===== config.mk =====
export PLATFORM = asap7
export DESIGN_NAME = vga_layer_mixer
export DESIGN_NICKNAME = d
export VERILOG_FILES = /design/src/rtl/vga_layer_mixer.sv
export SDC_FILE = /design/constraint.sdc
export NUM_CORES = 1
export LEC_CHECK = 0
export ABC_AREA = 0
export BUFFER_PORTS_ARGS = -buffer_cell BUFx2_ASAP7_75t_R
export CAP_MARGIN = 10
export CELL_PAD_IN_SITES_DETAIL_PLACEMENT = 1
export CELL_PAD_IN_SITES_GLOBAL_PLACEMENT = 1
export CORE_UTILIZATION = 41
export CORNER = BC
export DETAILED_ROUTE_END_ITERATION = 10
export GPL_TIMING_DRIVEN = 0
export PLACE_DENSITY = 0.79
export RECOVER_POWER = 100
export SLEW_MARGIN = 20
export SYNTH_ARGS = -nofsm -noshare
export SYNTH_HDL_FRONTEND = slang
export SYNTH_SLANG_ARGS = --single-unit

===== constraint.sdc =====
# times in ps, capacitances in fF
create_clock -name clk -period 330 [get_ports clk]
set_input_delay 16.5 -clock clk [delete_from_list [all_inputs] [get_ports clk]]
set_output_delay 16.5 -clock clk [all_outputs]
set_load 0.5 [all_outputs]

===== src/rtl/vga_layer_mixer.sv =====
// VGA timing generator and N-layer priority compositor with per-layer blinking.
// Pixel outputs lag the issued coordinate by LAT+1 pix_en ticks; no backpressure, free-running.
module vga_layer_mixer #(
  parameter int CLK_DIV      = 4,
  parameter int H_ACTIVE     = 640,
  parameter int H_FP         = 16,
  parameter int H_SYNC       = 96,
  parameter int H_BP         = 48,
  parameter int V_ACTIVE     = 480,
  parameter int V_FP         = 10,
  parameter int V_SYNC       = 2,
  parameter int V_BP         = 33,
  parameter int N_LAYER      = 4,
  parameter int LAT          = 2,
  parameter int BLINK_FRAMES = 30
) (
  input  logic                   clk,
  input  logic                   rst,
  output logic                   pix_en,
  output logic [9:0]             h_cnt,
  output logic [9:0]             v_cnt,
  input  logic [N_LAYER-1:0]     layer_valid,
  input  logic [12*N_LAYER-1:0]  layer_pixel,
  input  logic [N_LAYER-1:0]     layer_blink,
  input  logic [11:0]            bg_color,
  output logic                   hsync,
  output logic                   vsync,
  output logic [3:0]             vgaRed,
  output logic [3:0]             vgaGreen,
  output logic [3:0]             vgaBlue,
  output logic                   frame_start,
  output logic                   blink_phase
);

  localparam int H_TOTAL = H_ACTIVE + H_FP + H_SYNC + H_BP;
  localparam int V_TOTAL = V_ACTIVE + V_FP + V_SYNC + V_BP;
  localparam int DIV_W   = $clog2(CLK_DIV);
  localparam int BF_W    = (BLINK_FRAMES > 1) ? $clog2(BLINK_FRAMES) : 1;

  localparam logic [10:0] H_ACT  = 11'(H_ACTIVE);
  localparam logic [10:0] HS_BEG = 11'(H_ACTIVE + H_FP);
  localparam logic [10:0] HS_END = 11'(H_ACTIVE + H_FP + H_SYNC);
  localparam logic [10:0] V_ACT  = 11'(V_ACTIVE);
  localparam logic [10:0] VS_BEG = 11'(V_ACTIVE + V_FP);
  localparam logic [10:0] VS_END = 11'(V_ACTIVE + V_FP + V_SYNC);
  localparam logic [9:0]  H_LAST = 10'(H_TOTAL - 1);
  localparam logic [9:0]  V_LAST = 10'(V_TOTAL - 1);
  localparam logic [BF_W-1:0]  BF_LAST  = BF_W'(BLINK_FRAMES - 1);
  localparam logic [DIV_W-1:0] DIV_LAST = DIV_W'(CLK_DIV - 1);

  if (H_TOTAL > 1024 || V_TOTAL > 1024) begin : g_bad_timing
    $error("vga_layer_mixer: H_TOTAL and V_TOTAL must fit 10-bit counters");
  end

  logic [DIV_W-1:0] div_q;
  logic [9:0]       h_q;
  logic [9:0]       v_q;
  logic             h_wrap;
  logic             v_wrap;

  assign pix_en      = (div_q == DIV_LAST);
  assign h_wrap      = (h_q == H_LAST);
  assign v_wrap      = (v_q == V_LAST);
  assign h_cnt       = h_q;
  assign v_cnt       = v_q;
  assign frame_start = pix_en && (h_q == 10'd0) && (v_q == 10'd0);

  always_ff @(posedge clk or negedge rst) begin
    if (!rst) begin
      div_q <= '0;
      h_q   <= '0;
      v_q   <= '0;
    end else begin
      div_q <= pix_en ? '0 : div_q + 1'b1;
      if (pix_en) begin
        h_q <= h_wrap ? 10'd0 : h_q + 10'd1;
        if (h_wrap) begin
          v_q <= v_wrap ? 10'd0 : v_q + 10'd1;
        end
      end
    end
  end

  // {hs, vs, valid} for the coordinate currently issued
  logic [10:0] h_ext;
  logic [10:0] v_ext;
  logic [2:0]  raw;
  logic [2:0]  tap;

  assign h_ext  = {1'b0, h_q};
  assign v_ext  = {1'b0, v_q};
  assign raw[2] = !((h_ext >= HS_BEG) && (h_ext < HS_END));
  assign raw[1] = !((v_ext >= VS_BEG) && (v_ext < VS_END));
  assign raw[0] = (h_ext < H_ACT) && (v_ext < V_ACT);

  if (LAT == 0) begin : g_no_dly
    assign tap = raw;
  end else begin : g_dly
    logic [2:0] dly_q [LAT];
    always_ff @(posedge clk or negedge rst) begin
      if (!rst) begin
        for (int i = 0; i < LAT; i++) dly_q[i] <= 3'b110;
      end else if (pix_en) begin
        dly_q[0] <= raw;
        for (int i = 1; i < LAT; i++) dly_q[i] <= dly_q[i-1];
      end
    end
    assign tap = dly_q[LAT-1];
  end

  // The first frame_start after reset opens frame 0; later ones each close a frame.
  logic [BF_W-1:0] bcnt_q, bcnt_d;
  logic            started_q, started_d;
  logic            blink_q, blink_d;

  always_comb begin
    bcnt_d    = bcnt_q;
    started_d = started_q;
    blink_d   = blink_q;
    if (frame_start) begin
      if (!started_q) begin
        started_d = 1'b1;
      end else if (bcnt_q == BF_LAST) begin
        bcnt_d  = '0;
        blink_d = ~blink_q;
      end else begin
        bcnt_d = bcnt_q + 1'b1;
      end
    end
  end

  always_ff @(posedge clk or negedge rst) begin
    if (!rst) begin
      bcnt_q    <= '0;
      started_q <= 1'b0;
      blink_q   <= 1'b0;
    end else begin
      bcnt_q    <= bcnt_d;
      started_q <= started_d;
      blink_q   <= blink_d;
    end
  end

  assign blink_phase = blink_q;

  // Mixing uses the phase that takes effect on this tick, so a toggle never splits a pixel.
  logic [N_LAYER-1:0] eff;
  logic [11:0]        pix_sel;
  logic               hit;

  assign eff = layer_valid & ~(layer_blink & {N_LAYER{blink_d}});

  always_comb begin
    pix_sel = bg_color;
    hit     = 1'b0;
    for (int i = 0; i < N_LAYER; i++) begin
      if (eff[i] && !hit) begin
        pix_sel = layer_pixel[12*i +: 12];
        hit     = 1'b1;
      end
    end
  end

  logic [11:0] rgb_q;
  logic        hs_q;
  logic        vs_q;

  always_ff @(posedge clk or negedge rst) begin
    if (!rst) begin
      rgb_q <= 12'h000;
      hs_q  <= 1'b1;
      vs_q  <= 1'b1;
    end else if (pix_en) begin
      rgb_q <= tap[0] ? pix_sel : 12'h000;
      hs_q  <= tap[2];
      vs_q  <= tap[1];
    end
  end

  assign hsync    = hs_q;
  assign vsync    = vs_q;
  assign vgaRed   = rgb_q[11:8];
  assign vgaGreen = rgb_q[7:4];
  assign vgaBlue  = rgb_q[3:0];

endmodule


==> results of run 1 <==
==> cell families (layout without fill, tap and decap cells) <==
group                     after synthesis  in the layout
DFF                                    49             49
xor gates and xnor gates               14             14
buffers and inverters                  65            191
and+or+nand+nor                       135            135
AOI/OAI and AO/OA                      60             60
other                                   1             49
==> cell usage after synthesis (all sizes together) <==
cell type	instances	area, µm²
AND4	8	0.846
AOI211	2	0.350
AND3	24	2.10
OAI22	1	0.146
OR5	4	0.467
AO22	1	0.131
OR2	16	1.46
AO221	12	1.75
AO211	2	0.467
XNOR2	13	2.11
TIEHI	1	0.0437
BUF	15	1.20
OA21	6	0.612
NAND2	13	1.14
DFFASRHQN	49	18.6
AND5	5	0.758
OAI21	8	0.933
OA31	1	0.219
OA211	1	0.117
INV	50	2.19
AOI21	4	0.467
NAND3	2	0.321
OR4	5	0.510
AO21	9	0.787
OR3	25	2.33
AO32	13	1.52
AND2	28	2.45
NOR2	5	0.437
XOR2	1	0.160
==> repair_timing <==
item,4_1_cts,5_1_grt
resized for setup,0,0
hold endpoints to repair,10,2
hold buffers,10,2
==> through the flow <==
stage,power (mW),instance area (µm²),hold slack (ps)
6_report,0.351,58.1,-3.37
5_1_grt,0.362,58.1,1.11
4_1_cts,0.352,58.1,0.172
3_5_place_dp,0.233,56.6,38.9
3_3_place_gp,0.232,56.6,38.2
2_1_floorplan,0.199,46.7,-9.29
==> how the worst max path moves through the flow <==
stage,startpoint,endpoint,slack (ps),cells after the start
5_1_grt,h_cnt[0],v_cnt[8],7,8
4_1_cts,v_cnt[5],rgb_q[5],20,9
3_3_place_gp,v_cnt[1],rgb_q[11],29,9
2_1_floorplan,h_cnt[0],v_cnt[8],43,8
3_5_place_dp,v_cnt[5],rgb_q[10],26,9
6_report,h_cnt[0],v_cnt[8],14,8
==> state kept, by name, indices dropped and copies added, names as in the netlist <==
| signal | count |
|---|---|
| v_cnt | 10 |
| rgb_q | 12 |
| vsync | 1 |
| blink_phase | 1 |
| h_cnt | 10 |
| hsync | 1 |
| bcnt_q | 5 |
| started_q | 1 |
| div_q | 2 |
| tap | 3 |
| g_dly.dly_q | 3 |
==> power groups by stage <==
stage	Combinational [mW]	Clock (mW)	Sequential, mW
3_5_place_dp	0.0679	0	0.165
5_1_grt	0.0755	0.126	0.160
4_1_cts	0.0707	0.121	0.160
6_report	0.0711	0.120	0.160
2_1_floorplan	0.0348	0	0.165
3_3_place_gp	0.0672	0	0.165
==> layout make-up <==
cell class | count | area share [%]
plain buffers | 15 | 1.91
clock buffers | 6 | 0.928
clock inverters | 2 | 0.351
inverters | 50 | 3.76
multi-input cells | 209 | 38.8
flip-flops and latches | 49 | 32.0
well taps | 76 | 3.81
tie cells | 49 | 3.69
repair buffers | 118 | 14.8
==> layer usage <==
layer	vias up	track usage (%)	share of wire (%)
M1	1421	-	-
M2	2036	18.2	33
M3	222	19.7	50
M4	81	2.42	9.0
M5	0	3.84	7.4
M6	0	0	0
M7	-	0	0
==> qor.csv, run 1 <==
metric,value,unit
status,"finished, violations left",
cts_setup_buffers,0,
violations,hold timing,
ant_nets,0,
yosys.area_share.simple,28.7,%
dp_hpwl,906,µm
drive_above_1_share,43.0,%
wl_m4,103,µm
cp_cell_sequence,"OR3x2, OR3x1, OR3x1, OR3x1, OR3x1, OR3x2, OR4x1, XNOR2x1",
critPathBufInv,0,
pwr-share-comb,20.3,%
wl_m3,575,µm
coreArea,106,µm²
die_area,154,µm²
tightestPinTransition,185,ps
drv_slew,0,
fin_nets,567,
p_leak,31.8,nW
grt_max_degree,50,
initial_core_util,41.9,%
critPathSlowestCell,DFFASRHQNx1,
cts.path.max_buffers,2,
area_growth,30.3,%
postLayoutSetupSlackWorst,14.2,ps
post-route-util,54.6,%
rsz0062_at_grt,false,
cap_violations,0,
die_w,12.4,µm
synth-adder-area-share,0,%
clk_pin_slew,37,ps
pin_count,107,
antenna_cells,0,
max_stage_delay,57,ps
crit_top_cell,OR3x1,
mostFrequentLayoutCell,BUFx2,
multi_input_area,22.5,µm²
final-setup-viol-count,0,
p_sw,0.113,mW
crit_type,reg -> reg,
viasPerCell,6.55,
required,360,ps
r2r-end,v_cnt[8],
grt_pass1_wl,1800,µm
wl_per_cell,1.99,µm
switching_share,32.1,%
fin_crit,316,ps
grt_pass1_vias,3803,
die_h,12.4,µm
arrival,346,ps
grt_overflow,0,
holdWs,-3.37,ps
cts_tree,built,
ff2ff_path_depth,8,
worstReg2RegStart,h_cnt[0],
vias,3760,
syn_area,44.6,µm²
fillerInstances,820,
syn_inst,324,
drc,0,
drt-m2-wl,379,µm
clock-root-buffer,BUFx2,
slew-limit-headroom,42.1,%
htreeDepth,2,
hp-class,in -> async,
cts_buffers,5,
end_kind,flip-flop,
num_rows,38,
pwr-share-seq,45.6,%
clk_latency,45,ps
synth_comb_area_leader,simple AND/OR/NAND/NOR gates,
period_share,95.7,%
power.clock.fraction,34.1,%
place_inst,554,
cpLargestDelayFamily,simple AND/OR/NAND/NOR gates,
cts_sinks,49,
ys_seq_area_share,41.7,%
fin_skew,5.67,ps
synth_warnings,1,
yosys.area_share.xor_xnor,5.10,%
cp-start-kind,flip-flop,
gp_congestion,0.531,
internal_power,0.238,mW
portBuffers,106,
reg2reg_slack,14,ps
final_cell_mix,"137 x BUFx2, 50 x INVx1, 49 x DFFASRHQNx1, 49 x TIEHIx1, 28 x AND2x2",
power_density,6040,mW/mm²
drt_wl_total,1140,µm
ys_ff_latch,49,
place_ws,25.7,ps
grt_usage,9.07,%
stdcell_count,574,
synth-compound-area-share,16.8,%
synthDistinctLibCells,37,
setup_tns,0,ps
irDropWorstVdd,2.53,mV
fmax,3170,MHz
avgSynthCellArea,0.138,µm²
regArea,18.6,µm²
firstDrtPassIters,4,
critical_path_peak_fanout,7,
drtIter0Drc,69,
hold_violations,7,
Note: power is estimated with default switching activity, not from simulation.
==> inputs of run 2 (changes only) <==
Settings changed: CORE_UTILIZATION 41 to 44, PLACE_DENSITY 0.79 to 0.84.
Clock period 330 ps to 395 ps, I/O delays scaled along.
==> run 2 against run 1 <==
Compared with the run above:
- the flow now finishes without violations
- final cell count shrank 1.4%
- utilization up 4.9 points
- wire length did not move
- worst hold slack gained 5.9 ps
- die area down 5.7%
==> qor.csv, run 2 (synthesis gave the netlist of run 1 again) <==
metric,value,unit,change
hold_violations,0,,was 7
r2r-end,v_cnt[8],,unchanged
firstDrtPassIters,4,,unchanged
arrival,352,ps,was 346 ps
multi_input_area,22.5,µm²,about the same
worstHoldStart,layer_pixel[44],,
drtIter0Drc,90,,was 69
final-setup-viol-count,0,,unchanged
wl_per_cell,2.02,µm,was 1.99 µm
power_density,5030,mW/mm²,was 6040 mW/mm²
htreeDepth,2,,unchanged
regArea,18.6,µm²,unchanged
fmax,3110,MHz,was 3170 MHz
clk_pin_slew,40,ps,was 37 ps
critical_path_peak_fanout,7,,unchanged
period_share,81.3,%,was 95.7%
setup_tns,0,ps,unchanged
place_ws,91.0,ps,was 25.7 ps
status,completed,,"was finished, violations left"
cts_buffers,5,,unchanged
cp_cell_sequence,"OR3x2, OR3x1, OR3x1, OR3x1, OR3x1, OR3x1, OR4x1, XNOR2x1",,"was OR3x2, OR3x1, OR3x1, OR3x1, OR3x1, OR3x2, OR4x1, XNOR2x1"
die_w,12.1,µm,was 12.4 µm
grt_max_degree,50,,unchanged
drt-m2-wl,420,µm,was 379 µm
slew-limit-headroom,44.1,%,was 42.1%
grt_pass1_wl,1790,µm,was 1800 µm
num_rows,36,,was 38
crit_type,reg -> reg,,unchanged
pin_count,107,,unchanged
die_area,146,µm²,was 154 µm²
portBuffers,106,,unchanged
mostFrequentLayoutCell,BUFx2,,unchanged
hp-class,in -> reg,,was in -> async
max_stage_delay,58,ps,was 57 ps
final_cell_mix,"134 x BUFx2, 50 x INVx1, 49 x DFFASRHQNx1, 49 x TIEHIx1, 28 x AND2x2",,"was 137 x BUFx2, 50 x INVx1, 49 x DFFASRHQNx1, 49 x TIEHIx1, 28 x AND2x2"
cts_tree,built,,unchanged
vias,3734,,was 3760
wl_m3,554,µm,was 575 µm
largest_reg_flops,12,,unchanged
drt_wl_total,1140,µm,unchanged
holdPathEnd,rgb_q[8],,
antenna_cells,0,,unchanged
area_growth,29.7,%,was 30.3%
tightestPinTransition,179,ps,was 185 ps
ant_nets,0,,unchanged
fin_skew,6.29,ps,was 5.67 ps
fin_nets,563,,was 567
cts_sinks,49,,unchanged
initial_core_util,45.9,%,was 41.9%
largest_register,rgb_q,,unchanged
fin_crit,321,ps,was 316 ps
fillerInstances,788,,was 820
end_kind,flip-flop,,unchanged
cap_violations,0,,unchanged
die_h,12.1,µm,was 12.4 µm
grt_pass1_vias,3601,,was 3803
irDropWorstVdd,1.69,mV,was 2.53 mV
dp_hpwl,896,µm,was 906 µm
grt_overflow,0,,unchanged
gp_congestion,0.526,,was 0.531
drc,0,,unchanged
hold_path_depth,3,,
wl_m4,91,µm,was 103 µm
holdWs,2.54,ps,was -3.37 ps
grt_usage,9.38,%,was 9.07%
postLayoutSetupSlackWorst,73.9,ps,was 14.2 ps
cp-start-kind,flip-flop,,unchanged
cts.path.max_buffers,2,,unchanged
rsz0062_at_grt,false,,unchanged
post-route-util,59.6,%,was 54.6%
critPathSlowestCell,DFFASRHQNx1,,unchanged
required,425,ps,was 360 ps
ff2ff_path_depth,8,,unchanged
reg2reg_slack,74,ps,was 14 ps
drive_above_1_share,42.3,%,was 43.0%
crit_top_cell,OR3x1,,unchanged
clk_latency,46,ps,was 45 ps
coreArea,97.1,µm²,was 106 µm²
clock-root-buffer,BUFx2,,unchanged
p_leak,31.5,nW,was 31.8 nW
worstReg2RegStart,h_cnt[0],,unchanged
drv_slew,0,,unchanged
viasPerCell,6.60,,was 6.55
run 2: cell types whose count changed in the layout (fill, tap and decap cells not counted), sizes merged:
cell,change
BUF,-5
CKINVDC,+1
run 2: final cells by class:
cell class / count / share of cell area, %
tie: 49 / 3.71
tap: 72 / 3.63
sequential: 49 / 32.1
clock buffer: 5 / 0.630
timing repair buffer: 114 / 14.4
clock inverter: 3 / 0.958
buffer: 15 / 1.89
inverter: 50 / 3.78
multi-input combinational: 209 / 38.9
run 2: worst max path at each step:
stage | start | to | slack (ps) | cells after the start
2_1_floorplan | h_cnt[0] | v_cnt[8] | 108 | 8
3_5_place_dp | v_cnt[5] | rgb_q[8] | 91 | 9
4_1_cts | v_cnt[5] | rgb_q[8] | 84 | 9
5_1_grt | h_cnt[0] | v_cnt[8] | 67 | 8
6_report | h_cnt[0] | v_cnt[8] | 74 | 8
3_3_place_gp | v_cnt[5] | rgb_q[8] | 95 | 9
run 2: metal layers:
layer / up-vias / global-route usage (%) / part of all wire, %
M1: 1413 / - / -
M4: 74 / 3.12 / 8.0
M6: 0 / 0 / 0
M2: 2033 / 19.9 / 37
M7: - / 0 / 0
M5: 0 / 4.10 / 6.7
M3: 214 / 18.9 / 49
run 2: repair_timing:
item / 4_1_cts / 5_1_grt
hold buffers: 0 / 8
setup buffers: 0 / 0
resized for setup: 0 / 0
endpoints found under the hold margin: 0 / 8
run 2: through the flow:
stage | instance area [µm²] | power (mW) | std cells
6_report | 57.8 | 0.291 | 566
5_1_grt | 57.8 | 0.300 | 566
3_3_place_gp | 56.5 | 0.194 | 550
4_1_cts | 57.4 | 0.290 | 558
2_1_floorplan | 46.7 | 0.167 | 372
3_5_place_dp | 56.5 | 0.195 | 550
run 2: report_power, final:
part | leakage, nW | switching, mW | internal, mW
combinational | 25.6 | 0.0262 | 0.0323
sequential | 5.47 | 0.00143 | 0.132
clock | 0.496 | 0.0723 | 0.0260
total | 31.5 | 0.100 | 0.191
run 2: critical path, delay by kind of cell (launching register included):
kind | cells | cell delay (ps)
flops | 1 | 58
xor+xnor | 1 | 10
simple gates | 7 | 236
==> inputs of run 3 (changes only) <==
Settings changed: CORE_UTILIZATION 44 to 37, PLACE_DENSITY 0.84 to 0.75.
Clock period 395 ps to 260 ps, I/O delays scaled along.
==> run 3 against run 2 <==
Compared with the run above:
- the flow now finishes with violations (hold timing, setup timing)
- via count grew 7.0%
- worst setup slack got worse by 98 ps
- worst hold slack got worse by 5.6 ps
- sequential power rose by 51%
- largest power group unchanged
- combinational power is 57% higher
- utilization is 6.4 points lower
==> qor.csv, run 3 (synthesis gave the netlist of run 1 again) <==
metric,value,unit,change
grt_pass1_wl,1940,µm,was 1790 µm
clk_pin_slew,23,ps,was 40 ps
setup_tns,-287,ps,was 0 ps
drtIter0Drc,65,,was 90
drv_slew,0,,unchanged
hold_violations,3,,was 0
cp_cell_sequence,"BUFx4, AND4x2, AND4x2, AND5x1, AO211x2, OA211x2, BUFx6f, AO221x1, OR3x1, AO32x1",,"was OR3x2, OR3x1, OR3x1, OR3x1, OR3x1, OR3x1, OR4x1, XNOR2x1"
m4_usage,2.70,%,was 3.12%
globalRoutem2Util,19.0,%,was 19.9%
drive_above_1_share,48.9,%,was 42.3%
clk_latency,45,ps,was 46 ps
largest_register,rgb_q,,unchanged
die_area,168,µm²,was 146 µm²
rsz0062_at_grt,true,,was false
placed_cell_area,56.7,µm²,was 56.5 µm²
max_stage_delay,41,ps,was 58 ps
drc,0,,unchanged
cp-start-kind,flip-flop,,unchanged
end_kind,flip-flop,,unchanged
critPathBufInv,2,,was 0
arrival,316,ps,was 352 ps
cpLargestDelayFamily,simple AND/OR/NAND/NOR gates,,unchanged
power_density,7260,mW/mm²,was 5030 mW/mm²
grt_usage,8.91,%,was 9.38%
violations,"hold timing, setup timing",,
reg2reg_slack,-24,ps,was 74 ps
wl_m4,115,µm,was 91 µm
crit_top_cell,AND4x2,,was OR3x1
cts.path.max_buffers,2,,unchanged
grtUsagem3,19.1,%,was 18.9%
busiest_layer,M3,,was M2
ant_nets,0,,unchanged
critPathSlowestCell,DFFASRHQNx1,,unchanged
viasPerCell,6.49,,was 6.60
antenna_cells,0,,unchanged
fin_skew,3.50,ps,was 6.29 ps
mostFrequentLayoutCell,BUFx2,,unchanged
p_leak,38.4,nW,was 31.5 nW
final-setup-viol-count,16,,was 0
initial_core_util,37.8,%,was 45.9%
cts_tree,built,,unchanged
pin_count,107,,unchanged
gp_congestion,0.528,,was 0.526
largest_reg_flops,12,,unchanged
ff2ff_path_depth,10,,was 8
die_h,13.0,µm,was 12.1 µm
coreArea,118,µm²,was 97.1 µm²
holdWs,-3.04,ps,was 2.54 ps
area_growth,40.4,%,was 29.7%
slew-limit-headroom,42.7,%,was 44.1%
grt_pass1_vias,4018,,was 3601
hp-class,in -> async,,was in -> reg
final_cell_mix,"137 x BUFx2, 50 x INVx1, 49 x DFFASRHQNx1, 49 x TIEHIx1, 29 x BUFx3",,"was 134 x BUFx2, 50 x INVx1, 49 x DFFASRHQNx1, 49 x TIEHIx1, 28 x AND2x2"
drt-m2-wl,431,µm,was 420 µm
wl_per_cell,2.00,µm,was 2.02 µm
drt_wl_total,1230,µm,was 1140 µm
htreeDepth,2,,unchanged
postLayoutSetupSlackWorst,-24.3,ps,was 73.9 ps
fmax,3520,MHz,was 3110 MHz
portBuffers,106,,unchanged
wl_m3,625,µm,was 554 µm
cts_buffers,5,,unchanged
grt_max_degree,50,,unchanged
crit_type,reg -> reg,,unchanged
fin_crit,284,ps,was 321 ps
vias,3996,,was 3734
finish.instance_area,62.6,µm²,was 57.8 µm²
die_w,13.0,µm,was 12.1 µm
crit_path_start,h_cnt[9],,was h_cnt[0]
status,"finished, violations left",,was completed
grt_overflow,0,,unchanged
r2r-end,rgb_q[11],,was v_cnt[8]
cap_violations,0,,unchanged
tightestPinTransition,183,ps,was 179 ps
clock-root-buffer,BUFx4,,was BUFx2
required,292,ps,was 425 ps
worstReg2RegStart,h_cnt[9],,was h_cnt[0]
irDropWorstVdd,3.17,mV,was 1.69 mV
num_rows,40,,was 36
dp_hpwl,887,µm,was 896 µm
critical_path_peak_fanout,5,,was 7
period_share,109,%,was 81.3%
fin_nets,605,,was 563
cts_sinks,49,,unchanged
firstDrtPassIters,3,,was 4
[run 3: cell count changes in the layout (fill, tap and decap cells not counted), sizes merged]
| cell | previous run | this run |
|---|---|---|
| BUF | 134 | 176 |
| CKINVDC | 1 | 0 |
| INV | 52 | 53 |
[run 3: layout make-up]
cell class,count,area [µm²]
clock inverter,3,0.262
sequential,49,18.6
clock buffer,5,0.510
multi-input combinational,209,23.4
buffer,15,1.31
inverter,50,2.19
tap,80,2.33
timing repair buffer,156,11.9
fill,912,55.2
tie,49,2.14
[run 3: worst register-to-register path: stages (launching register included)]
cell         delay, ps
DFFASRHQNx1         41
BUFx4               19
AND4x2              25
AND4x2              34
AND5x1              32
AO211x2             22
OA211x2             32
BUFx6f              18
AO221x1             20
OR3x1               13
AO32x1              17
[run 3: routing by layer]
| metal | part of all wire [%] | up-vias |
|---|---|---|
| M1 | - | 1497 |
| M2 | 35 | 2192 |
| M3 | 51 | 235 |
| M4 | 9.3 | 72 |
| M5 | 5.0 | 0 |
| M6 | 0 | 0 |
| M7 | 0 | - |
[run 3: worst max-delay path by stage]
stage	endpoint	slack [ps]	depth (start not counted)
5_1_grt	rgb_q[5]	-31	10
3_5_place_dp	rgb_q[5]	-42	9
2_1_floorplan	v_cnt[8]	-22	8
6_report	rgb_q[11]	-24	10
3_3_place_gp	rgb_q[11]	-41	9
4_1_cts	rgb_q[11]	-23	10
[run 3: stage by stage]
step	total power, mW	std cells	hold WS, ps	setup slack, ps	utilization (%)
2_1_floorplan	0.253	372	-12.8	-22.4	-
3_3_place_gp	0.295	558	38.2	-41.0	48.2
3_5_place_dp	0.296	558	38.9	-42.5	48.2
4_1_cts	0.455	613	4.07	-22.6	53.0
5_1_grt	0.467	616	1.06	-31.5	53.1
6_report	0.455	616	-3.04	-24.3	53.1
[run 3: where the power goes]
part	switching, mW	internal (mW)	total [mW]	leakage, nW
Sequential	0.00203	0.201	0.203	5.47
Combinational	0.0410	0.0511	0.0922	32.3
Clock	0.105	0.0546	0.159	0.576
[run 3: what timing repair did]
| item | in CTS | in global routing |
|---|---|---|
| pin swaps | 44 | 13 |
| gates resized for setup | 21 | 1 |
| hold endpoints to repair | 12 | 0 |
| setup buffers | 33 | 3 |
| gates cloned | 2 | 0 |
| hold buffers | 12 | 0 |
| setup endpoints to repair | 19 | 17 |
